==> config.mk <==
export PLATFORM = asap7
export DESIGN_NAME = gondola_lock_ctrl
export DESIGN_NICKNAME = d
export VERILOG_FILES = /design/src/rtl/gondola_lock_ctrl.sv
export SDC_FILE = /design/constraint.sdc
export NUM_CORES = 1
export LEC_CHECK = 0
export BUFFER_PORTS_ARGS = -buffer_cell BUFx2_ASAP7_75t_R
export CAP_MARGIN = 0
export CORE_MARGIN = 2
export CORE_UTILIZATION = 55
export CORNER = BC
export CTS_CLUSTER_SIZE = 24
export DETAILED_ROUTE_END_ITERATION = 10
export GPL_ROUTABILITY_DRIVEN = 0
export MAX_ROUTING_LAYER = M5
export PLACE_DENSITY = 0.79
export REMOVE_ABC_BUFFERS = 1
export SKIP_LAST_GASP = 1
export SYNTH_ARGS = -nofsm -noshare
export SYNTH_HDL_FRONTEND = slang
export SYNTH_SLANG_ARGS = --single-unit
==> constraint.sdc <==
# times in ps, capacitances in fF
create_clock -name clk -period 628 [get_ports clk]
set_clock_uncertainty 10 [all_clocks]
set_input_delay 125.6 -clock clk [delete_from_list [all_inputs] [get_ports clk]]
set_output_delay 125.6 -clock clk [all_outputs]
set_load 0.5 [all_outputs]
==> src/rtl/gondola_lock_ctrl.sv <==
// gondola_lock_ctrl: single-chamber canal lock sequencer (queue, arbitrate, align level, gate interlock).
// Latency: request edge -> counter same edge; IDLE -> ALIGN_A next edge; auto align |dL|*STEP_CYCLES + 1 cycles.
// Backpressure: none; request edges beyond QDEPTH are dropped and flagged on sticky req_drop.
//
// Ports:
//   clk, reset                       clock, async active-high reset
//   arr_sw / dept_sw                 arrival / departure request switches (rising edge)
//   toggle_outer_sw/toggle_inner_sw  gate toggle switches (rising edge)
//   inc/dec_water_level, auto_mode   manual level drive, auto/manual select
//   *_led, outer/inner_open          request/toggle indicators, gate state
//   water_level, *_pending, busy     chamber level, queue depths, transit in progress
//   cur_dir, req_drop                direction served (0 arr, 1 dept), sticky overflow flag
module gondola_lock_ctrl #(
  parameter int LEVEL_W     = 4,
  parameter int OUTER_LEVEL = 2,
  parameter int INNER_LEVEL = 12,
  parameter int STEP_CYCLES = 4,
  parameter int QDEPTH      = 7,
  parameter int CNT_W       = 3
) (
  input  logic               clk,
  input  logic               reset,
  input  logic               arr_sw,
  input  logic               dept_sw,
  input  logic               toggle_outer_sw,
  input  logic               toggle_inner_sw,
  input  logic               inc_water_level,
  input  logic               dec_water_level,
  input  logic               auto_mode,
  output logic               arr_led,
  output logic               dept_led,
  output logic               toggle_outer_led,
  output logic               toggle_inner_led,
  output logic               outer_open,
  output logic               inner_open,
  output logic [LEVEL_W-1:0] water_level,
  output logic [CNT_W-1:0]   arr_pending,
  output logic [CNT_W-1:0]   dept_pending,
  output logic               busy,
  output logic               cur_dir,
  output logic               req_drop
);

  localparam int SC_W = (STEP_CYCLES > 1) ? $clog2(STEP_CYCLES) : 1;
  localparam logic [LEVEL_W-1:0] LV_OUTER = LEVEL_W'(OUTER_LEVEL);
  localparam logic [LEVEL_W-1:0] LV_INNER = LEVEL_W'(INNER_LEVEL);
  localparam logic [LEVEL_W-1:0] LV_MAX   = {LEVEL_W{1'b1}};
  localparam logic [SC_W-1:0]    SC_LAST  = SC_W'(STEP_CYCLES - 1);
  localparam logic [CNT_W-1:0]   CNT_FULL = CNT_W'(QDEPTH);

  typedef enum logic [2:0] {
    S_IDLE, S_ALIGN_A, S_READY_A, S_OPEN_A, S_ALIGN_B, S_READY_B, S_OPEN_B
  } state_t;

  state_t             r_state;
  logic [LEVEL_W-1:0] r_level;
  logic [SC_W-1:0]    r_step_cnt;
  logic [CNT_W-1:0]   r_arr_cnt, r_dept_cnt;
  logic               r_outer_open, r_inner_open;
  logic               r_req_drop, r_cur_dir, r_last_dir, r_auto_prev;
  logic               r_arr_prev, r_dept_prev, r_tog_o_prev, r_tog_i_prev;

  logic w_arr_edge, w_dept_edge, w_tog_o_edge, w_tog_i_edge;
  logic w_in_align, w_side_b, w_side_inner, w_gate_phase;
  logic w_outer_acc, w_inner_acc, w_tog_acc;
  logic [LEVEL_W-1:0] w_target;
  logic w_at_target, w_up, w_dn, w_stepping;
  logic w_done, w_arr_dec, w_dept_dec, w_pick_dir;

  assign w_arr_edge   = arr_sw & ~r_arr_prev;
  assign w_dept_edge  = dept_sw & ~r_dept_prev;
  assign w_tog_o_edge = toggle_outer_sw & ~r_tog_o_prev;
  assign w_tog_i_edge = toggle_inner_sw & ~r_tog_i_prev;

  // Side A is the entry side: outer for arrivals, inner for departures.
  assign w_side_b     = (r_state == S_ALIGN_B) || (r_state == S_READY_B) || (r_state == S_OPEN_B);
  assign w_side_inner = w_side_b ? ~r_cur_dir : r_cur_dir;
  assign w_target     = w_side_inner ? LV_INNER : LV_OUTER;
  assign w_at_target  = (r_level == w_target);
  assign w_in_align   = (r_state == S_ALIGN_A) || (r_state == S_ALIGN_B);
  assign w_gate_phase = (r_state == S_READY_A) || (r_state == S_OPEN_A) ||
                        (r_state == S_READY_B) || (r_state == S_OPEN_B);
  assign w_outer_acc  = w_gate_phase & ~w_side_inner;
  assign w_inner_acc  = w_gate_phase &  w_side_inner;
  assign w_tog_acc    = (w_outer_acc & w_tog_o_edge) | (w_inner_acc & w_tog_i_edge);

  // Direction of the next level step; manual drive saturates at the rails.
  always_comb begin
    w_up = 1'b0;
    w_dn = 1'b0;
    if (auto_mode) begin
      w_up = (r_level < w_target);
      w_dn = (r_level > w_target);
    end else begin
      w_up = inc_water_level & ~dec_water_level & (r_level != LV_MAX);
      w_dn = dec_water_level & ~inc_water_level & (r_level != '0);
    end
  end

  // No stepping on the cycle ALIGN exits, nor on a mode change (which restarts the step counter).
  assign w_stepping = w_in_align & ~w_at_target & (w_up | w_dn) & (auto_mode == r_auto_prev);

  assign w_done     = (r_state == S_OPEN_B) & w_tog_acc;
  assign w_arr_dec  = w_done & ~r_cur_dir;
  assign w_dept_dec = w_done &  r_cur_dir;
  // Both queues waiting: alternate away from the direction served last.
  assign w_pick_dir = ((r_arr_cnt != '0) && (r_dept_cnt != '0)) ? ~r_last_dir : (r_dept_cnt != '0);

  always_ff @(posedge clk or posedge reset) begin
    if (reset) begin
      r_arr_prev   <= 1'b0;
      r_dept_prev  <= 1'b0;
      r_tog_o_prev <= 1'b0;
      r_tog_i_prev <= 1'b0;
      r_auto_prev  <= 1'b0;
    end else begin
      r_arr_prev   <= arr_sw;
      r_dept_prev  <= dept_sw;
      r_tog_o_prev <= toggle_outer_sw;
      r_tog_i_prev <= toggle_inner_sw;
      r_auto_prev  <= auto_mode;
    end
  end

  // Pending counters include the request currently in service; a simultaneous
  // edge and completion cancel out, so a full queue does not drop in that case.
  always_ff @(posedge clk or posedge reset) begin
    if (reset) begin
      r_arr_cnt  <= '0;
      r_dept_cnt <= '0;
      r_req_drop <= 1'b0;
    end else begin
      if (w_arr_edge && !w_arr_dec) begin
        if (r_arr_cnt == CNT_FULL) r_req_drop <= 1'b1;
        else                       r_arr_cnt  <= r_arr_cnt + CNT_W'(1);
      end else if (!w_arr_edge && w_arr_dec) begin
        r_arr_cnt <= r_arr_cnt - CNT_W'(1);
      end
      if (w_dept_edge && !w_dept_dec) begin
        if (r_dept_cnt == CNT_FULL) r_req_drop <= 1'b1;
        else                        r_dept_cnt <= r_dept_cnt + CNT_W'(1);
      end else if (!w_dept_edge && w_dept_dec) begin
        r_dept_cnt <= r_dept_cnt - CNT_W'(1);
      end
    end
  end

  always_ff @(posedge clk or posedge reset) begin
    if (reset) begin
      r_level    <= LV_OUTER;
      r_step_cnt <= '0;
    end else if (!w_stepping) begin
      r_step_cnt <= '0;
    end else if (r_step_cnt == SC_LAST) begin
      r_step_cnt <= '0;
      r_level    <= w_up ? r_level + LEVEL_W'(1) : r_level - LEVEL_W'(1);
    end else begin
      r_step_cnt <= r_step_cnt + SC_W'(1);
    end
  end

  // Gates only open from READY with the level matched, so the interlock holds by construction.
  always_ff @(posedge clk or posedge reset) begin
    if (reset) begin
      r_state      <= S_IDLE;
      r_cur_dir    <= 1'b0;
      r_last_dir   <= 1'b1;
      r_outer_open <= 1'b0;
      r_inner_open <= 1'b0;
    end else begin
      case (r_state)
        S_IDLE: begin
          if ((r_arr_cnt != '0) || (r_dept_cnt != '0)) begin
            r_cur_dir <= w_pick_dir;
            r_state   <= S_ALIGN_A;
          end
        end
        S_ALIGN_A: if (w_at_target) r_state <= S_READY_A;
        S_ALIGN_B: if (w_at_target) r_state <= S_READY_B;
        S_READY_A, S_READY_B: begin
          if (w_tog_acc && w_at_target) begin
            r_outer_open <= ~w_side_inner;
            r_inner_open <=  w_side_inner;
            r_state      <= (r_state == S_READY_A) ? S_OPEN_A : S_OPEN_B;
          end
        end
        S_OPEN_A: begin
          if (w_tog_acc) begin
            r_outer_open <= 1'b0;
            r_inner_open <= 1'b0;
            r_state      <= S_ALIGN_B;
          end
        end
        S_OPEN_B: begin
          if (w_tog_acc) begin
            r_outer_open <= 1'b0;
            r_inner_open <= 1'b0;
            r_last_dir   <= r_cur_dir;
            r_state      <= S_IDLE;
          end
        end
        default: r_state <= S_IDLE;
      endcase
    end
  end

  assign arr_led          = (r_arr_cnt != '0);
  assign dept_led         = (r_dept_cnt != '0);
  assign toggle_outer_led = w_outer_acc;
  assign toggle_inner_led = w_inner_acc;
  assign outer_open       = r_outer_open;
  assign inner_open       = r_inner_open;
  assign water_level      = r_level;
  assign arr_pending      = r_arr_cnt;
  assign dept_pending     = r_dept_cnt;
  assign busy             = (r_state != S_IDLE);
  assign cur_dir          = r_cur_dir;
  assign req_drop         = r_req_drop;

endmodule

==> asap7_excerpts/config.mk <==
# Some lines of asap7/config.mk
# The design's config.mk overrides what is set with ?=.
export DONT_USE_CELLS          = *x1p*_ASAP7* *xp*_ASAP7*
export DONT_USE_CELLS          += SDF* ICG*
export MIN_ROUTING_LAYER       ?= M2
export MIN_CLK_ROUTING_LAYER   ?= M4
export MAX_ROUTING_LAYER       ?= M7
==> asap7_excerpts/tech.lef <==
# Some lines of asap7/lef/asap7_tech_1x_201209.lef
LAYER M1
  TYPE ROUTING ;
  DIRECTION VERTICAL ;
  PITCH 0.036 ;
  WIDTH 0.018 ;
END M1
LAYER M2
  TYPE ROUTING ;
  DIRECTION HORIZONTAL ;
  WIDTH 0.018 ;
  PITCH 0.045 0.036 ;
END M2
LAYER M3
  TYPE ROUTING ;
  DIRECTION VERTICAL ;
  PITCH 0.036 ;
  WIDTH 0.018 ;
END M3
LAYER M4
  TYPE ROUTING ;
  DIRECTION HORIZONTAL ;
  PITCH 0.048 ;
  WIDTH 0.024 ;
END M4
LAYER M5
  TYPE ROUTING ;
  DIRECTION VERTICAL ;
  PITCH 0.048 ;
  WIDTH 0.024 ;
END M5
LAYER M6
  TYPE ROUTING ;
  DIRECTION HORIZONTAL ;
  PITCH 0.064 ;
  WIDTH 0.032 ;
END M6
LAYER M7
  TYPE ROUTING ;
  DIRECTION VERTICAL ;
  PITCH 0.064 ;
  WIDTH 0.032 ;
  TYPE ROUTING ;
  DIRECTION VERTICAL ;
END M7
# Some lines of asap7/lef/asap7sc7p5t_28_R_1x_220121a.lef
SITE asap7sc7p5t
  CLASS CORE ;
  SIZE 0.054 BY 0.270 ;
END asap7sc7p5t
==> asap7_excerpts/setRC.tcl <==
# Some lines of asap7/setRC.tcl
# kohm/um and fF/um, for estimates until the routed wires are extracted.
set_layer_rc -layer M2 -resistance 4.62311E-02 -capacitance 1.84542E-01
set_layer_rc -layer M3 -resistance 3.63251E-02 -capacitance 1.53955E-01
set_layer_rc -layer M4 -resistance 2.03083E-02 -capacitance 1.89434E-01
set_layer_rc -layer M5 -resistance 1.93005E-02 -capacitance 1.71593E-01
set_layer_rc -layer M6 -resistance 1.18619E-02 -capacitance 1.76146E-01
set_layer_rc -layer M7 -resistance 1.25311E-02 -capacitance 1.47030E-01
set_wire_rc -signal -resistance 3.23151E-02 -capacitance 1.73323E-01
set_wire_rc -clock -resistance 5.13971E-02 -capacitance 1.44549E-01
==> asap7_excerpts/cells.lib <==
/* Parts of the Liberty data used for synthesis and timing (excerpt, values as in the source). It
   holds, for a selection of cell families, the type with the most instances after synthesis of the
   first run. It also covers part of the worst setup path after synthesis of the first run. Some of
   that path's arcs have their delay table, in full. Where several tables fit an arc's edges, the
   slowest sets its delay; tables that set no delay on this path are left out. Units and nominal
   conditions, the same in each file, are given once. Other cells, attributes and tables are
   omitted. */
/* asap7/lib/NLDM/asap7sc7p5t_INVBUF_RVT_FF_nldm_220122.lib.gz */
library (asap7sc7p5t_INVBUF_RVT_FF_nldm_211120) {
  delay_model : table_lookup;
  capacitive_load_unit (1,ff);
  leakage_power_unit : "1pW";
  time_unit : "1ps";
  voltage_unit : "1V";
  nom_temperature : 0;
  nom_voltage : 0.77;
  operating_conditions (PVT_0P77V_0C) {
    process : 1;
    temperature : 0;
    voltage : 0.77;
  }
  lu_table_template (delay_template_7x7_x1) {
    variable_1 : input_net_transition;
    variable_2 : total_output_net_capacitance;
  }
  cell (INVx1_ASAP7_75t_R) {
    area : 0.04374;
    leakage_power () {
      value : 32.6162;
    }
    pin (Y) {
      direction : output;
      function : "!A";
      timing () {
        related_pin : "A";
        timing_sense : negative_unate;
        timing_type : combinational;
        cell_fall (delay_template_7x7_x1) {
          index_1 ("5, 10, 20, 40, 80, 160, 320");
          index_2 ("0.72, 1.44, 2.88, 5.76, 11.52, 23.04, 46.08");
          values ( \
            "4.69356, 6.37879, 9.72935, 16.3992, 29.7051, 56.2699, 109.458", \
            "5.91043, 7.93671, 11.3697, 17.9746, 31.2557, 57.8164, 110.967", \
            "7.4414, 10.1602, 14.3589, 21.2492, 34.4354, 61.0358, 114.182", \
            "9.35102, 13.0167, 18.6943, 27.2499, 40.9069, 67.4718, 120.526", \
            "11.6061, 16.525, 24.021, 35.6269, 53.035, 80.1167, 133.667", \
            "14.0438, 20.6049, 30.6629, 45.8437, 69.4384, 104.651, 159.314", \
            "15.9662, 24.7547, 38.2493, 58.9832, 90.5531, 137.12, 207.424" \
          );
        }
      }
    }
    pin (A) {
      direction : input;
      capacitance : 0.683716;
    }
  }
}
/* asap7/lib/NLDM/asap7sc7p5t_SIMPLE_RVT_FF_nldm_211120.lib.gz */
library (asap7sc7p5t_SIMPLE_RVT_FF_nldm_250407) {
  lu_table_template (delay_template_7x7) {
    variable_1 : input_net_transition;
    variable_2 : total_output_net_capacitance;
  }
  cell (AND3x1_ASAP7_75t_R) {
    area : 0.08748;
    cell_leakage_power : 64.4823;
    leakage_power () {
      value : 64.4823;
    }
    pin (Y) {
      direction : output;
      function : "(A * B * C)";
    }
    pin (A) {
      direction : input;
      capacitance : 0.653322;
    }
    pin (B) {
      direction : input;
      capacitance : 0.612447;
    }
    pin (C) {
      direction : input;
      capacitance : 0.645417;
    }
  }
  cell (FAx1_ASAP7_75t_R) {
    area : 0.20412;
    pin (CON) {
      direction : output;
      function : "(!A * !B) + (!A * !CI) + (!B * !CI)";
      timing () {
        related_pin : "CI";
        timing_sense : negative_unate;
        timing_type : combinational;
        when : "(!A * B)";
        cell_rise (delay_template_7x7) {
          index_1 ("5, 10, 20, 40, 80, 160, 320");
          index_2 ("0.72, 1.44, 2.88, 5.76, 11.52, 23.04, 46.08");
          values ( \
            "13.4748, 17.357, 24.9282, 39.8634, 69.5852, 128.93, 247.564", \
            "14.9002, 18.8075, 26.4331, 41.4159, 71.1427, 130.533, 249.192", \
            "17.9819, 21.8717, 29.5052, 44.5427, 74.3594, 133.754, 252.422", \
            "23.0376, 27.7676, 35.8551, 50.8996, 80.7694, 140.195, 258.893", \
            "29.8491, 36.0523, 46.5197, 63.7903, 93.7402, 153.196, 271.911", \
            "39.5308, 47.439, 60.9668, 83.2717, 119.301, 179.353, 298.026", \
            "53.6574, 63.7387, 81.1901, 110.409, 157.159, 230.078, 350.627" \
          );
        }
      }
    }
    pin (SN) {
      direction : output;
      function : "(A * B * !CI) + (A * !B * CI) + (!A * B * CI) + (!A * !B * !CI)";
    }
    pin (A) {
      direction : input;
      capacitance : 2.04328;
    }
    pin (B) {
      direction : input;
      capacitance : 2.24198;
    }
    pin (CI) {
      direction : input;
      capacitance : 1.65129;
    }
  }
  cell (NAND2x1_ASAP7_75t_R) {
    area : 0.08748;
    cell_leakage_power : 73.0228;
    leakage_power () {
      value : 73.0228;
    }
    pin (Y) {
      direction : output;
      function : "(!A) + (!B)";
    }
    pin (A) {
      direction : input;
      capacitance : 1.07898;
    }
    pin (B) {
      direction : input;
      capacitance : 1.08055;
    }
  }
  cell (XOR2x2_ASAP7_75t_R) {
    area : 0.16038;
    pin (Y) {
      direction : output;
      function : "(A * !B) + (!A * B)";
      timing () {
        related_pin : "A";
        timing_sense : non_unate;
        timing_type : combinational;
        cell_rise (delay_template_7x7) {
          index_1 ("5, 10, 20, 40, 80, 160, 320");
          index_2 ("1.44, 2.88, 5.76, 11.52, 23.04, 46.08, 92.16");
          values ( \
            "23.4709, 26.0977, 30.5693, 38.6187, 54.0005, 84.4399, 145.205", \
            "24.9618, 27.5928, 32.0635, 40.1134, 55.4939, 85.9426, 146.701", \
            "27.5547, 30.1879, 34.6614, 42.7134, 58.1006, 88.5449, 149.304", \
            "31.3886, 34.001, 38.463, 46.5056, 61.9142, 92.3565, 153.093", \
            "37.0121, 39.6316, 44.0942, 52.1406, 67.5065, 97.9539, 158.701", \
            "45.4209, 48.0438, 52.5235, 60.5976, 75.9754, 106.402, 167.142", \
            "58.165, 60.816, 65.3113, 73.4073, 88.825, 119.302, 180.009" \
          );
        }
      }
    }
    pin (A) {
      direction : input;
      capacitance : 0.995826;
    }
    pin (B) {
      direction : input;
      capacitance : 1.08174;
    }
  }
}
/* asap7/lib/NLDM/asap7sc7p5t_SEQ_RVT_FF_nldm_220123.lib */
library (asap7sc7p5t_SEQ_RVT_FF_nldm_220123) {
  cell (DFFASRHQNx1_ASAP7_75t_R) {
    area : 0.37908;
    leakage_power () {
      value : 190.671;
    }
    pin (QN) {
      direction : output;
      function : "IQN";
    }
    pin (CLK) {
      direction : input;
      capacitance : 0.503152;
    }
    pin (D) {
      direction : input;
      capacitance : 0.623429;
    }
    pin (RESETN) {
      direction : input;
      capacitance : 0.802909;
    }
    pin (SETN) {
      direction : input;
      capacitance : 1.16446;
    }
    ff (IQN,IQNN) {
      clear : "!SETN";
      clocked_on : "CLK";
      next_state : "!D";
      preset : "!RESETN";
    }
  }
}
---- Yosys cells after proc, flatten, opt, wreduce, memory -nomap -nowiden ----
Index checks and enable logic that the tools add are counted.
Widths: inputs -> output; s select.
operators by class
  $add $sub $neg .......................... 7
  $lt $le $gt $ge ......................... 2
  equal/unequal tests ..................... 21
  mux-type cells .......................... 31
  bitwise gates (word level) .............. 30
  reductions and logical operators ........ 34
operators by type and width
  operator             number
  $mux 3               13
  $and 1x1->1          18
  $pmux 3 s6           1
  $ne 2x2->1 const B   8
  $eq 3x3->1 const B   5
  $mux 1               11
  $not 1->1            10
  $reduce_and 2->1     5
  $reduce_bool 3->1    3
  $mux 4               2
  $logic_or 1x1->1     7
  $add 3x1->3 const B  2
  $eq 3x2->1 const B   2
  $logic_and 1x1->1    6
  $reduce_and 6->1     1
  $reduce_bool 2->1    3
  $sub 3x1->3 const B  2
  $add 4x1->4 const B  1
  $eq 4x4->1           1
  $gt 4x4->1           1
  $logic_not 1->1      4
  $lt 4x4->1           1
  $mux 2               2
  $ne 4x4->1 const B   1
  other kinds (12)     15
word-level totals
  register bits after elaboration ......... 25
  output and inout bits ................... 19
  logic and storage cells ................. 140

---- Longest topological paths before layout ----
Gate-level depths: netlist of the first run.
  depth after elaboration ................. 15
  gate-level depth with buffers ........... 9
  depth with buffers taken out ............ 8

---- Worst setup path after synthesis of the first run ----
OpenSTA, ideal clock, no wires.
  path type ............................... input to register
  from .................................... in dec_water_level
  to ...................................... reg r_level[2] (netlist: water_level[2])
  setup time .............................. 15.1 ps
  data arrival time ....................... 251.6 ps
  data required time ...................... 602.9 ps
  slack ................................... 351.3 ps
  cell stages on the path ................. 8
  path buffers ............................ 0
  cell sequence ........................... INVx1 > NAND3x1 > AND2x2 > AOI21x1 > FAx1 > XOR2x2 > OR3x1 > XNOR2x1
on the way
  word-level cells in the longest chain between the ends .. 8
RTL lines
  what                        RTL line  source
  from (decl)                 28        input logic dec_water_level,
  $not 1->1                   95        w_up = inc_water_level & ~dec_water_level & (r_level != LV_MAX);
  $and 1x1->1 (2 in a row)    95
  $mux 1                      91        if (auto_mode) begin
  $or 1x1->1                  101       assign w_stepping = w_in_align & ~w_at_target & (w_up | w_dn) & (auto_mode == r_auto_prev);
  $and 1x1->1 (2 in a row)    101
  $reduce_and 2->1 (no line)  --
  to (signal assigned)        156       r_level <= w_up ? r_level + LEVEL_W'(1) : r_level - LEVEL_W'(1);
  to (decl)                   56        logic [LEVEL_W-1:0] r_level;
Parallel ways exist; a longest one is shown, timed or not.
A chain may end at the register's enable or synchronous reset.

---- Worst setup path after layout of the first run ----
  from .................................... reg r_state[0]
  to ...................................... out toggle_inner_led
on the way
  word-level cells in the longest chain between the ends .. 5
RTL lines
  what                                              RTL line  source
  from (decl)                                       55        state_t r_state;
  from (signal assigned)                            184       r_state <= (r_state == S_READY_A) ? S_OPEN_A : S_OPEN_B;
  $eq 3x3->1 (tied with other cells)                76        assign w_side_b = (r_state == S_ALIGN_B) || (r_state == S_READY_B) || (r_state == S_OPEN_B);
  $logic_or 1x1->1 (on tied branches) (2 in a row)  76, 81
  $mux 1 or $logic_or 1x1->1 (tied branches)        77, 82
  $and 1x1->1 (*)                                   84        assign w_inner_acc = w_gate_phase & w_side_inner;
  to (decl)                                         33        output logic toggle_inner_led,
Every way passes the cells marked *; elsewhere a longest branch is shown, timed or not.

---- The excerpt's cells in the synthesized netlist of the first run ----
instances and area
  cell type                      number  area of all instances (um2)
  DFFASRHQNx1                    25      9.477
  INVx1                          24      1.050
  NAND2x1                        16      1.400
  AND3x1                         13      1.137
  FAx1                           1       0.204
  XOR2x2                         1       0.160
  types not in the excerpt (35)  121     13.486
  all cells                      201     26.915

---- Worst setup path after synthesis of the first run, arc by arc ----
OpenSTA, ideal clock, no wires.
launch
  path type ............................... input to register
  input arrival ........................... 125.6 ps
arcs
  cell type  pins       edges         input transition (ps)  fanout  load capacitance (fF)  arc delay (ps)  arrival at the output (ps)
  INVx1      A to Y     rise to fall  0.0                    2       1.95                   6.0             131.6
  NAND3x1    B to Y     fall to rise  10.2                   2       1.22                   12.3            143.9
  AND2x2     B to Y     rise to rise  18.1                   2       1.79                   18.8            162.7
  AOI21x1    B to Y     rise to fall  9.7                    3       3.34                   11.5            174.2
  FAx1       CI to CON  fall to rise  21.9                   1       0.92                   19.6            193.8
  XOR2x2     A to Y     rise to rise  30.3                   1       0.63                   28.1            221.8
  OR3x1      C to Y     rise to rise  6.9                    1       1.68                   14.3            236.1
  XNOR2x1    B to Y     rise to rise  12.5                   1       0.62                   15.5            251.6
end of the path
  data arrival time ....................... 251.6 ps
  data required time ...................... 602.9 ps
  slack ................................... 351.3 ps

==> results by stage, run 1 <==
Synth:
- The post-synthesis average cell area is around 0.13 sq um.
- The dominant register cell in the synthesized netlist is DFFASRHQNx1_ASAP7_75t_R.
- After synthesis, the cell types taking the most area are DFFASRHQNx1_ASAP7_75t_R (35%), XNOR2x2_ASAP7_75t_R (5.4%), NAND2x1_ASAP7_75t_R (5.2%).
- Of the post-synthesis cell area, the dominant cell type holds a little over a third.
- After synthesis the cells add up to between 20 and 30 sq um.
- After technology mapping, the gate count stands at approximately 200.
- The synthesized flop and latch total is 25.
- The share of synthesized registers carrying an async set or reset is 100.0%.
- For this run, the number of Yosys warnings is 1.
- The library cell occupying the most area in the post-synthesis netlist is DFFASRHQNx1_ASAP7_75t_R.
- The synthesized netlist contains between 40 and 50 unique library cells.
- After synthesis, flip-flops and latches occupy a little over a third of the total area.

Worst setup path:
- The type of the setup path with the least slack is reg2out.
- For flop-to-flop paths, the worst setup slack is 337 ps.
- At the worst endpoint, the arrival time is around 230 ps.
- STA classifies the critical path startpoint as a flip-flop.
- The worst flop-to-flop path endpoint is water_level[0].
- Grouping stages by cell kind, the critical path spends the most delay in flip-flops.
- Traced cell by cell, the critical path runs through INVx1, AND3x1, AND2x2, OR2x2, BUFx2.
- In this run the worst path has a maximum fanout of 14.
- The worst flop-to-flop path startpoint is r_state[0].
- The critical path contains buffers and inverters numbering 2 combined.
- For this run, the slowest stage of the critical path takes between 80 and 90 ps.
- For this design, the slowest cell found on the critical path is DFFASRHQNx1_ASAP7_75t_R.
- The required time of the worst setup path is slightly below 500 ps.
- The endpoint type of the worst setup path is a primary output.
- The worst-case reg-to-reg path depth is 7.

Clock network:
- The clock drives 25 sinks.
- Clock tree synthesis selected as its root buffer the cell BUFx2_ASAP7_75t_R.
- Gates resized during post-CTS repair numbered 0.
- The later pin in the worst-skew pair is clocked with a latency of 38 ps.
- The clock tree from TritonCTS is built.
- The deepest level of the CTS H-tree is 1.
- Clock-pin slew was measured on the worst setup and hold paths at around 33 ps.
- The longest clock path from root to sink contains 2 buffers.
- The buffer count from post-CTS setup fixing is 0.
- The TritonCTS buffer count is 3.
- For this design, the CTS-stage hold fixing added 0 buffers.

Route:
- The residual antenna-violating net count after detailed routing is 0.
- The detailed router finished its first iteration with 69 violations.
- Using the TritonRoute via totals, the vias-per-cell ratio works out to roughly 6.7.
- After detailed routing, the average wire length per cell comes to 1.641 microns.
- The detailed router placed around 2000 vias in this run.
- The detailed-router iteration count before antenna repair is 2.
- The DRC violation count after routing is 0.
- The wire length after detailed routing is between 400 and 500 microns.

Layout:
- In the layout the commonest cells are BUFx2_ASAP7_75t_R (30), DFFASRHQNx1_ASAP7_75t_R (25), TIEHIx1_ASAP7_75t_R (25), INVx1_ASAP7_75t_R (24), NAND2x1_ASAP7_75t_R (16).
- After filler insertion, the fill cell instance count of the layout stands at 251.
- In the final layout, the share of cells above drive strength 1 is between 30% and 40%.
- The number of diodes is 0.
- In the final layout, the multi-input gates occupy between 10 and 15 sq um.
- The final core utilization is approximately 65%.
- The net count of the finished layout is ~260.
- From synthesis to final layout, the design area changed by 13.00%.
- Leaving out fill and tap cells, the most frequent cell in the layout is BUFx2_ASAP7_75t_R.
- Summing all flip-flop and latch instances after layout gives 9.477 sq um.

STA:
- The worst path in the final design needs a cycle of 364.6 ps, including I/O delays and setup.
- In this run the tightest slew margin relative to its limit is around half.
- The slew at the pin closest to its max-slew limit is ~160 ps.
- Setup violations remaining at the end of the flow were counted as 0.
- The worst path uses between 50% and 60% of the clock period.
- Setup repair after global routing left no endpoint under its margin.
- Adding up every negative setup slack in the final design gives 0 ps.
- The maximum clock rate is ~2.7 GHz.
- The count of final hold-check violations is 0.
- The count of final max-slew check failures was 0.
- The worst-case setup margin in the final layout is approximately 260 ps.

Global route:
- The number of global-route vias before repair is 1694.
- The global-route wire length before repair is between 700 and 800 microns.
- The overall global routing resource usage is around 6%.
- The pin count of the biggest net entering global routing is 26.
- The overall overflow remaining after global route is 0.

Power:
- The analysis attributes to cell leakage a power of between 15 and 20 nW.
- The power density over cell area is 8063 nW/um^2.
- The completed layout was analyzed and its total power is roughly 0.25 mW.
- The peak supply drop is between 1.5 and 2 mV.

Place:
- The post-placement setup slack is 309.6 ps.
- Input and output buffers added on the ports amount to 27.
- Once detailed placement completed, the half-perimeter wirelength came to ~370 microns.

Floorplan:
- The number of top-level pins is 28.
- For this configuration, the core starts out at a cell density of between 50 and 60%.
- The die is approximately 11 microns wide.
- The cell row count is 25.
- The total area inside the core boundary comes to 46.66 sq um.
- The floorplan step defined a die boundary enclosing roughly 120 sq um.
- Measured along the y axis, the die boundary spans roughly 11 microns.

Hold path:
- Along the worst hold path, the cell count comes to 1.
- The path category of the worst min-delay check is reg2reg.
- The path with the worst hold slack has its endpoint at r_last_dir.
- The start point of the worst hold path is r_last_dir.

Run status:
- The run finished with clean final reports.

Run:
- Max-cap violations in this run came to 0.
==> sequential cells by signal, indices dropped and copies added (netlist names) <==
| signal | flops |
|---|---|
| cur_dir | 1 |
| dept_pending | 3 |
| r_state | 3 |
| water_level | 4 |
| inner_open | 1 |
| r_step_cnt | 2 |
| arr_pending | 3 |
| r_auto_prev | 1 |
| r_arr_prev | 1 |
| req_drop | 1 |
| outer_open | 1 |
| r_dept_prev | 1 |
| r_tog_i_prev | 1 |
| r_last_dir | 1 |
| r_tog_o_prev | 1 |
==> synth_stat cells (5+ instances only) <==
cell type and number:
AO21x1_ASAP7_75t_R 11, NAND2x1_ASAP7_75t_R 16, OA21x2_ASAP7_75t_R 7, XNOR2x2_ASAP7_75t_R 9
INVx1_ASAP7_75t_R 24, AND2x2_ASAP7_75t_R 11, AND3x1_ASAP7_75t_R 13, DFFASRHQNx1_ASAP7_75t_R 25
NOR2x1_ASAP7_75t_R 5, OA211x2_ASAP7_75t_R 7, OR3x1_ASAP7_75t_R 13
==> report_power, final <==
group / internal, mW / switching (mW)
Sequential: 0.0685 / 0.0281
Clock: 0.00772 / 0.0195
Combinational: 0.0678 / 0.0536
==> final cells by class <==
class                           instances  share of cell area, %
Clock buffer                            3                 0.7191
Timing Repair Buffer                   27                  6.472
Inverter                               28                  4.410
Sequential cell                        25                  31.16
Tie cell                               25                  3.595
Clock inverter                          1                 0.2876
Multi-Input combinational cell        136                  48.56
Tap cell                               50                  4.794
==> per-stage QoR <==
| step | std cells | hold slack, ps | area (sq um) |
|---|---|---|---|
| final | 295 | 29.61 | 30.41 |
| after global routing | 295 | 30.21 | 30.41 |
| after CTS | 295 | 29.63 | 30.41 |
| after detailed placement | 291 | 29.59 | 30.11 |
| after global placement | 291 | 29.22 | 30.11 |
| after floorplan | 214 | 28.08 | 26.68 |
==> routing by layer <==
layer	routed length, microns	vias up	share of wire, %	track usage [%]
M7	0	-	0	-
M6	0	0	0	-
M5	19	0	3.9	1.518
M4	55	22	11	1.640
M3	232	128	48	8.995
M2	176	1065	36	10.85
M1	-	754	-	-
==> worst max-delay path by stage <==
stage / from / end / slack [ps] / cells after the start
after CTS: r_state[0] / toggle_inner_led / 262 / 5
after floorplan: r_state[0] / toggle_inner_led / 333 / 4
after detailed placement: r_state[0] / toggle_inner_led / 310 / 5
after global routing: r_state[0] / toggle_inner_led / 255 / 5
final: r_state[0] / toggle_inner_led / 263 / 5
after global placement: r_state[0] / toggle_inner_led / 311 / 5
==> cells by family after synthesis <==
family	count (synthesis)	share of synthesized area (%)
adders and majority gates	2	1.246
other	1	0.1625
buffers and inverters	39	9.751
xor gates and xnor gates	12	7.259
DFF	25	35.21
and+or+nand+nor	81	28.76
AOI/OAI and AO/OA	41	17.61
Power figures use the tool's default switching activity.
==> run 2: changes to the inputs <==
ABC_AREA = 1   (was not set)
clock period = 354 ps   (was 628 ps; I/O delays follow)
==> run 2 against run 1 <==
  * Cell count grew 9.5%
  * Sequential power grew 93%
  * Via count shrank 4.9%
  * Synthesized cell count grew 10%
  * Die area grew 2.8%
  * Synthesized area grew 4.4%
  * Core utilization grew 3.1 points
  * Count of clock-buffer cells in the layout grew 1
  * Highest routed layer unchanged
==> results by stage, run 2 <==
Layout:
- The finished cells cover roughly 33 sq um.
- The multi-input combinational cell area is between 15 and 20 sq um.
- The number of diodes is 0.
- The area growth from synthesis to layout is 16.14%.
- The library cell used most frequently in the layout, excluding fill and tap cells, is INVx1_ASAP7_75t_R.
- The final layout contains about 280 nets.
- The flip-flop count of the largest register, all copies and words added is 4.
- The final core utilization is between 60 and 70%.
- The sequential cell area in the final layout is approximately 9.5 sq um.
- The filler cells instantiated in the layout total a little under 300.
- The top cell types in the final layout, fill and taps aside, are INVx1_ASAP7_75t_R (38), BUFx2_ASAP7_75t_R (30), NAND2x1_ASAP7_75t_R (28).
- Cells with a size suffix above 1 make up 26.74% of the layout.

Worst setup path:
- On the worst path, the slowest cell contributes a delay of ~73 ps.
- The worst register-to-register path has a setup slack of about 48 ps.
- Among all stages on the critical path, the largest delay is contributed by DFFASRHQNx1_ASAP7_75t_R.
- Data arrives at the worst endpoint at ~320 ps.
- The largest fanout on the critical path is 10.
- Following the worst setup path forward leads to its endpoint at water_level[0].
- The endpoint type of the worst setup path is a flip-flop.
- The type of the setup path with the least slack is reg2reg.
- The required time of the worst setup path is roughly 370 ps.
- The critical path starts at r_state[2].
- Traced cell by cell, the critical path runs through INVx8, OAI21x1, XOR2x2, NAND2x1, OAI21x1, AOI21x1, INVx2, AOI21x1, NAND2x2, XOR2x2.
- The worst-case reg-to-reg path depth is 10.
- The worst register-to-register path begins at r_state[2].
- The worst flop-to-flop path endpoint is water_level[0].
- The worst setup path is launched from a flip-flop.

STA:
- The count of final hold-check violations is 0.
- The count of final max-slew check failures is 0.
- In the finished design, the share of the clock period the worst path needs comes to between 80% and 90%.
- Setup violations remaining at the end of the flow were counted as 0.
- The slew at the pin closest to its max-slew limit is between 150 and 200 ps.
- Setup repair after global routing left no endpoint under its margin.
- The sum of negative setup slack is 0 ps.
- The worst slew margin relative to its limit is between 50 and 60%.
- The tightest hold path in the finished design has a slack of roughly 18 ps.
- The smallest clock period supported by the final layout is computed as slightly above 300 ps.
- The maximum clock rate is roughly 3.3 GHz.

Route:
- After detailed routing, the number of vias per cell comes to between 5 and 6.
- The wire length after detailed routing is 469 microns.
- The first TritonRoute pass finished after 3 iterations.
- After detailed routing, the number of remaining DRC violations is 0.
- Once detail routing completed, the nets flagged for antenna violations numbered 0.
- The total vias in the final route is ~1900.
- After the first detailed-routing iteration, the DRC count stood at 45.
- Dividing the detail-routed wire length by the instance count gives ~1.5 microns.

Global route:
- Global routing used roughly 2.1% of the available M4 tracks.
- The number of global-route vias before repair is 1793.
- For this run, the total global-route usage over all layers was measured as under 10%.
- Global routing consumed, on the M3 layer, a little under a tenth of the routing resources.
- The pin count of the biggest net entering global routing is 26.
- The global-route wire length before repair is 821 microns.
- The overall overflow remaining after global route is 0.
- In this run the most used layer during global routing was M2.
- In the global route stage, M2 resource usage came out at between 10 and 15%.

Place:
- The placed instances occupy a cell area of between 30 and 40 sq um.
- The half-perimeter wire length after detailed placement is about 390 microns.
- The count of input and output buffers is 27.

Synth:
- The synthesized design contains 25 register bits.
- In the synthesized netlist, the number of instances is about 220.
- After synthesis, the largest area contributor takes up between 30% and 40% of total cell area.
- After synthesis, the cell types taking the most area are DFFASRHQNx1_ASAP7_75t_R (34%), NAND2x1_ASAP7_75t_R (8.7%), NOR2x1_ASAP7_75t_R (7.8%).
- The netlist uses 28 different library cells.
- The dominant register cell in the synthesized netlist is DFFASRHQNx1_ASAP7_75t_R.
- The biggest area contributor in the post-synthesis netlist is DFFASRHQNx1_ASAP7_75t_R.
- The post-synthesis instance area is ~28 sq um.
- The number of warnings reported in the yosys synthesis log is 1.
- After synthesis, the share of flip-flops with an asynchronous set or reset is 100.0%.
- The post-synthesis average cell area is approximately 0.13 sq um.
- Counting instances in the post-synthesis netlist gives the leading cell types as INVx1_ASAP7_75t_R (38), NAND2x1_ASAP7_75t_R (28), DFFASRHQNx1_ASAP7_75t_R (25), NOR2x1_ASAP7_75t_R (25), OAI21x1_ASAP7_75t_R (18).
- The most frequently used cell type in the post-synthesis netlist is INVx1_ASAP7_75t_R.
- The portion of the post-synthesis area used by sequential elements is 33.73%.

Power:
- Dividing total power by cell area gives a power density of between 20000 and 25000 nW/um^2.
- The leakage power total is roughly 17 nW.
- The total power is 0.6733 mW.
- The peak supply drop is around 3.7 mV.

Floorplan:
- The height of the die is between 10 and 15 microns.
- The floorplan step set the die width to 11.15 microns.
- The region available for standard cell placement spans 47.75 sq um.
- The number of top-level pins is 28.
- The floorplan step defined a die boundary enclosing about 120 sq um.
- Once the floorplan was initialized, standard cells occupied 58.84% of the core.
- The floorplan has 25 rows.

Clock network:
- The number of hold buffers added after CTS was 0.
- The longest clock path from root to sink contains 2 buffers.
- Clock latency on the worst-skew pair, taken at its later pin, is between 30 and 40 ps.
- The root cell of the clock tree is BUFx2_ASAP7_75t_R.
- The clock tree from TritonCTS is built.
- The buffer count from post-CTS setup fixing is 0.
- Clock-pin slew was measured on the worst setup and hold paths at ~33 ps.
- The deepest level of the CTS H-tree is 1.
- The post-cts gate resize count is 0.
- The total number of clock tree sinks is 25.
- The TritonCTS buffer count is 3.

Run:
- The max-capacitance violation count is 0.

Hold path:
- The path category of the worst min-delay check is in2reg.

Run status:
- The flow ran to the end, and the final reports show no timing, DRC or antenna violations.
## run 2: cell count changes after synthesis, moves of 6 or more
cell / change
NAND2x2_ASAP7_75t_R: +7
XNOR2x2_ASAP7_75t_R: -7
OAI21x1_ASAP7_75t_R: +16
NAND2x1_ASAP7_75t_R: +12
NOR2x1_ASAP7_75t_R: +20
INVx1_ASAP7_75t_R: +14
OA211x2_ASAP7_75t_R: -7
XOR2x2_ASAP7_75t_R: +8
OR3x1_ASAP7_75t_R: -13
NAND3x1_ASAP7_75t_R: +6
AOI21x1_ASAP7_75t_R: +12
## run 2: critical path, delay by kind of cell, from the launching register on
| kind | cells | cell delay, ps |
|---|---|---|
| flops | 1 | 73 |
| buf+inv | 2 | 25 |
| xor+xnor | 2 | 65 |
| compound gates | 4 | 80 |
| simple gates | 2 | 36 |
## run 2: metrics by stage
step	worst slack, ps	instances
4_1_cts	47.88	323
2_1_floorplan	66.57	241
6_report	47.84	323
3_3_place_gp	57.36	319
5_1_grt	37.54	323
3_5_place_dp	50.70	319
## run 2: logic make-up (layout without fill, tap and decap cells)
group	after synthesis	after routing	synth area share, %
and+or+nand+nor	90	90	31.60
xor gates and xnor gates	11	11	6.279
other	1	25	0.1557
adders and majority gates	1	1	0.7265
buffers and inverters	47	74	8.822
DFF	25	25	33.73
AOI/OAI and AO/OA	47	47	18.68
## run 2: worst min-delay path by stage
stage                    endpoint  cells after the start  slack [ps]             from
finish               r_tog_i_prev                      1          18  toggle_inner_sw
global route         r_tog_i_prev                      1          14  toggle_inner_sw
CTS                  r_tog_i_prev                      1          18  toggle_inner_sw
detailed placement       req_drop                      2          39         req_drop
floorplan           r_step_cnt[1]                      2          36    r_step_cnt[1]
global placement    r_step_cnt[1]                      2          37    r_step_cnt[1]
## run 2: power by group
part | total (mW) | switching (mW) | internal [mW]
logic | 0.424 | 0.244 | 0.180
clock network | 0.0637 | 0.0328 | 0.0309
registers | 0.186 | 0.0421 | 0.143
## run 2: area by class of cell
class                      instances  share of cell area, %
tap                               50                  4.468
tie                               25                  3.351
sequential                        25                  29.04
timing repair buffer              28                  6.300
multi-input combinational        149                  49.33
clock buffer                       4                  1.385
inverter                          42                  6.122
## run 2: per-layer routing
layer  vias up  routed length (microns)
M6           0                        0
M7           -                        0
M1         762                        -
M3          90                      222
M4          17                       50
M2        1003                      181
M5           0                       15
==> run 3: changes to the inputs <==
--- a/config.mk
+++ b/config.mk
@@ -9,6 +9,8 @@
 export BUFFER_PORTS_ARGS = -buffer_cell BUFx2_ASAP7_75t_R
 export CAP_MARGIN = 0
+export CELL_PAD_IN_SITES_DETAIL_PLACEMENT = 1
+export CELL_PAD_IN_SITES_GLOBAL_PLACEMENT = 2
 export CORE_MARGIN = 2
-export CORE_UTILIZATION = 55
+export CORE_UTILIZATION = 38
 export CORNER = BC
 export CTS_CLUSTER_SIZE = 24
@@ -16,5 +18,5 @@
 export GPL_ROUTABILITY_DRIVEN = 0
 export MAX_ROUTING_LAYER = M5
-export PLACE_DENSITY = 0.79
+export PLACE_DENSITY = 0.83
 export REMOVE_ABC_BUFFERS = 1
 export SKIP_LAST_GASP = 1
--- a/constraint.sdc
+++ b/constraint.sdc
@@ -4,3 +4,3 @@
 set_input_delay 70.8 -clock clk [delete_from_list [all_inputs] [get_ports clk]]
 set_output_delay 70.8 -clock clk [all_outputs]
-set_load 0.5 [all_outputs]
+set_load 5 [all_outputs]
==> run 3 against run 2 <==
  * Setup slack lost 3.0 ps
  * Clock power grew 3%
  * Via count increased by 0.64%
  * Sequential share of layout area is 0.31 points lower
  * Global-route usage decreased by 1.1 points
  * Routed wire length grew 12%
  * Critical path type is now reg2out
==> results by stage, run 3 (synthesis results as in run 2) <==
STA:
- After layout, the worst setup slack is roughly 45 ps.
- The slew at the pin closest to its max-slew limit is 166.8 ps.
- The final critical-path share of the clock period is 87.34%.
- Setup repair after global routing left no endpoint under its margin.
- The count of final max-slew check failures is 0.
- The worst slew margin relative to its limit is about 48%.
- The post-layout minimum cycle time is 309.2 ps.
- Setup violations remaining at the end of the flow were counted as 0.
- The count of final hold-check violations is 0.
- The worst hold margin is ~18 ps.
- Adding up every negative setup slack in the final design gives 0 ps.
- Derived from the worst setup path, the maximum achievable clock frequency is 3.234 GHz.

Global route:
- The global-route wire length before repair is about 860 microns.
- The overall global routing resource usage is between 5 and 6%.
- The overall overflow remaining after global route is 0.
- The pin count of the biggest net entering global routing is 26.
- The number of global-route vias before repair is between 1500 and 2000.

Route:
- The final layout contains routed wiring with a total length of 527 microns.
- After detailed routing, the number of vias per cell comes to ~5.6.
- The detailed-router iteration count before antenna repair is 2.
- In this run, the number of DRC markers left after iteration 0 of detailed routing was 20.
- The routed layout has between 1500 and 2000 vias.
- The residual antenna-violating net count after detailed routing is 0.
- The routed length per instance is roughly 1.6 microns.
- The DRC violation count after routing is 0.

Layout:
- The area overhead of the layout relative to synthesis is 17.38%.
- The flip-flop count of the largest register, all copies and words added is 4.
- Across the whole layout, storage elements account for 9.477 sq um.
- In the final design database the tool counted about 280 nets.
- The number of diodes is 0.
- For this run, the share of the core covered by cells in the final layout is between 40% and 50%.
- Counting the fill cells in the layout gives 524.
- Leaving out fill and tap cells, the most frequent cell in the layout is INVx1_ASAP7_75t_R.
- In the layout the commonest cells are INVx1_ASAP7_75t_R (38), BUFx2_ASAP7_75t_R (30), NAND2x1_ASAP7_75t_R (28).
- The multi-input combinational cell area is approximately 16 sq um.
- The fraction of final layout cells with drive strength greater than 1 is 26.74%.

Clock network:
- The number of hold buffers added after cts is 0.
- The root cell of the clock tree is BUFx2_ASAP7_75t_R.
- In this run, CTS created clock tree buffers numbering 3.
- Gates resized during post-CTS repair numbered 0.
- The clock network latency to the later pin of the worst-skew pair is a little under 40 ps.
- The buffer count from post-CTS setup fixing is 0.
- Clock-pin slew was measured on the worst setup and hold paths at approximately 34 ps.
- The total number of clock tree sinks is 25.
- The deepest clock path buffer count is 2.
- The clock tree from TritonCTS is built.
- The deepest level of the CTS H-tree is 1.

Power:
- The clock network burns roughly 8.9% of the power.
- Internal power comes to approximately 0.36 mW.
- The sequential group share of total power is 25.1%.
- In this run the power spent charging and discharging nets is about 0.38 mW.
- The total power is 0.7391 mW.
- The leakage power total is between 15 and 20 nW.
- Power spread over the standard cell area amounts to between 20000 and 25000 nW/um^2.
- In this run, the combinational gates consume about two thirds of the power.
- Net switching is between 50% and 60% of the power.
- The peak supply drop is approximately 3.5 mV.

Worst setup path:
- The largest fanout on the critical path is 10.
- For this run, the slowest stage of the critical path takes about 73 ps.
- The signal on the critical path passes through INVx8, OAI21x1, XOR2x2, NOR2x1, BUFx2.
- The slowest stage of the critical path belongs to the cell DFFASRHQNx1_ASAP7_75t_R.
- Data on the critical path is required at its endpoint by approximately 270 ps.
- The type of the setup path with the least slack is reg2out.
- At the worst endpoint, the arrival time is approximately 230 ps.
- The startpoint kind of the worst setup timing path is a flip-flop.
- STA classifies the critical path endpoint as a primary output.

Floorplan:
- The overall die area is about 160 sq um.
- The number of top-level pins is 28.
- After floorplanning, the core was sized to cover slightly above 70 sq um.
- From bottom edge to top edge, the die measures roughly 13 microns.
- The effective utilization at floorplan is about 40%.
- The die is approximately 13 microns wide.
- The floorplan has 31 rows.

Run:
- Max-cap violations in this run came to 0.

Place:
- The post-placement setup slack is around 52 ps.
- The half-perimeter wire length after detailed placement is 432.1 microns.
- Input and output buffers added on the ports amount to 27.

Hold path:
- The path category of the worst min-delay check is in2reg.

Run status:
- The flow ran to the end, and the final reports show no timing, DRC or antenna violations.
run 3: cell counts in the layout (fill, tap and decap cells not counted):
No cell type changed its count.
run 3: cell type report:
class / count / area share [%]
clock buffer: 4 / 1.370
tie: 25 / 3.316
sequential: 25 / 28.74
multi-input combinational: 149 / 48.81
tap: 62 / 5.482
inverter: 42 / 6.057
timing repair buffer: 28 / 6.233
run 3: worst max-delay path, delay by kind of cell, from the launching register on:
family,cells,cell delay (ps)
AND/OR/NAND/NOR,1,12
AO/OA/AOI/OAI,1,24
flip-flops,1,73
XOR/XNOR,1,41
buffers and inverters,2,38
run 3: stage by stage:
step / area (sq um) / cells
5_1_grt: 32.98 / 335
6_report: 32.98 / 335
3_3_place_gp: 32.53 / 331
4_1_cts: 32.98 / 335
3_5_place_dp: 32.53 / 331
2_1_floorplan: 28.66 / 241
run 3: final timing paths:
| path | from | slack (ps) | cells past startpoint | to |
|---|---|---|---|---|
| min in group asynchronous | reset | 59 | 2 | dept_pending[0] |
| min reg2reg | r_step_cnt[1] | 39 | 2 | r_step_cnt[1] |
| max reg2reg | r_state[2] | 49 | 11 | arr_pending[2] |
| max in group asynchronous | reset | 215 | 2 | r_last_dir |
| max | r_state[2] | 45 | 5 | toggle_inner_led |
| min | arr_sw | 18 | 1 | r_arr_prev |
run 3: power groups by stage:
stage | sequential, mW | clock (mW) | combinational, mW
finish | 0.186 | 0.0656 | 0.488
global placement | 0.189 | 0 | 0.492
global route | 0.189 | 0.0711 | 0.513
floorplan | 0.188 | 0 | 0.411
CTS | 0.186 | 0.0677 | 0.494
detailed placement | 0.189 | 0 | 0.493
run 3: layer usage:
metal | vias up | global-route usage [%] | wire length, microns
M1 | 762 | - | -
M2 | 1050 | 9.325 | 231
M3 | 49 | 7.616 | 240
M4 | 23 | 1.496 | 32
M5 | 0 | 1.634 | 22
M6 | 0 | - | 0
M7 | - | - | 0
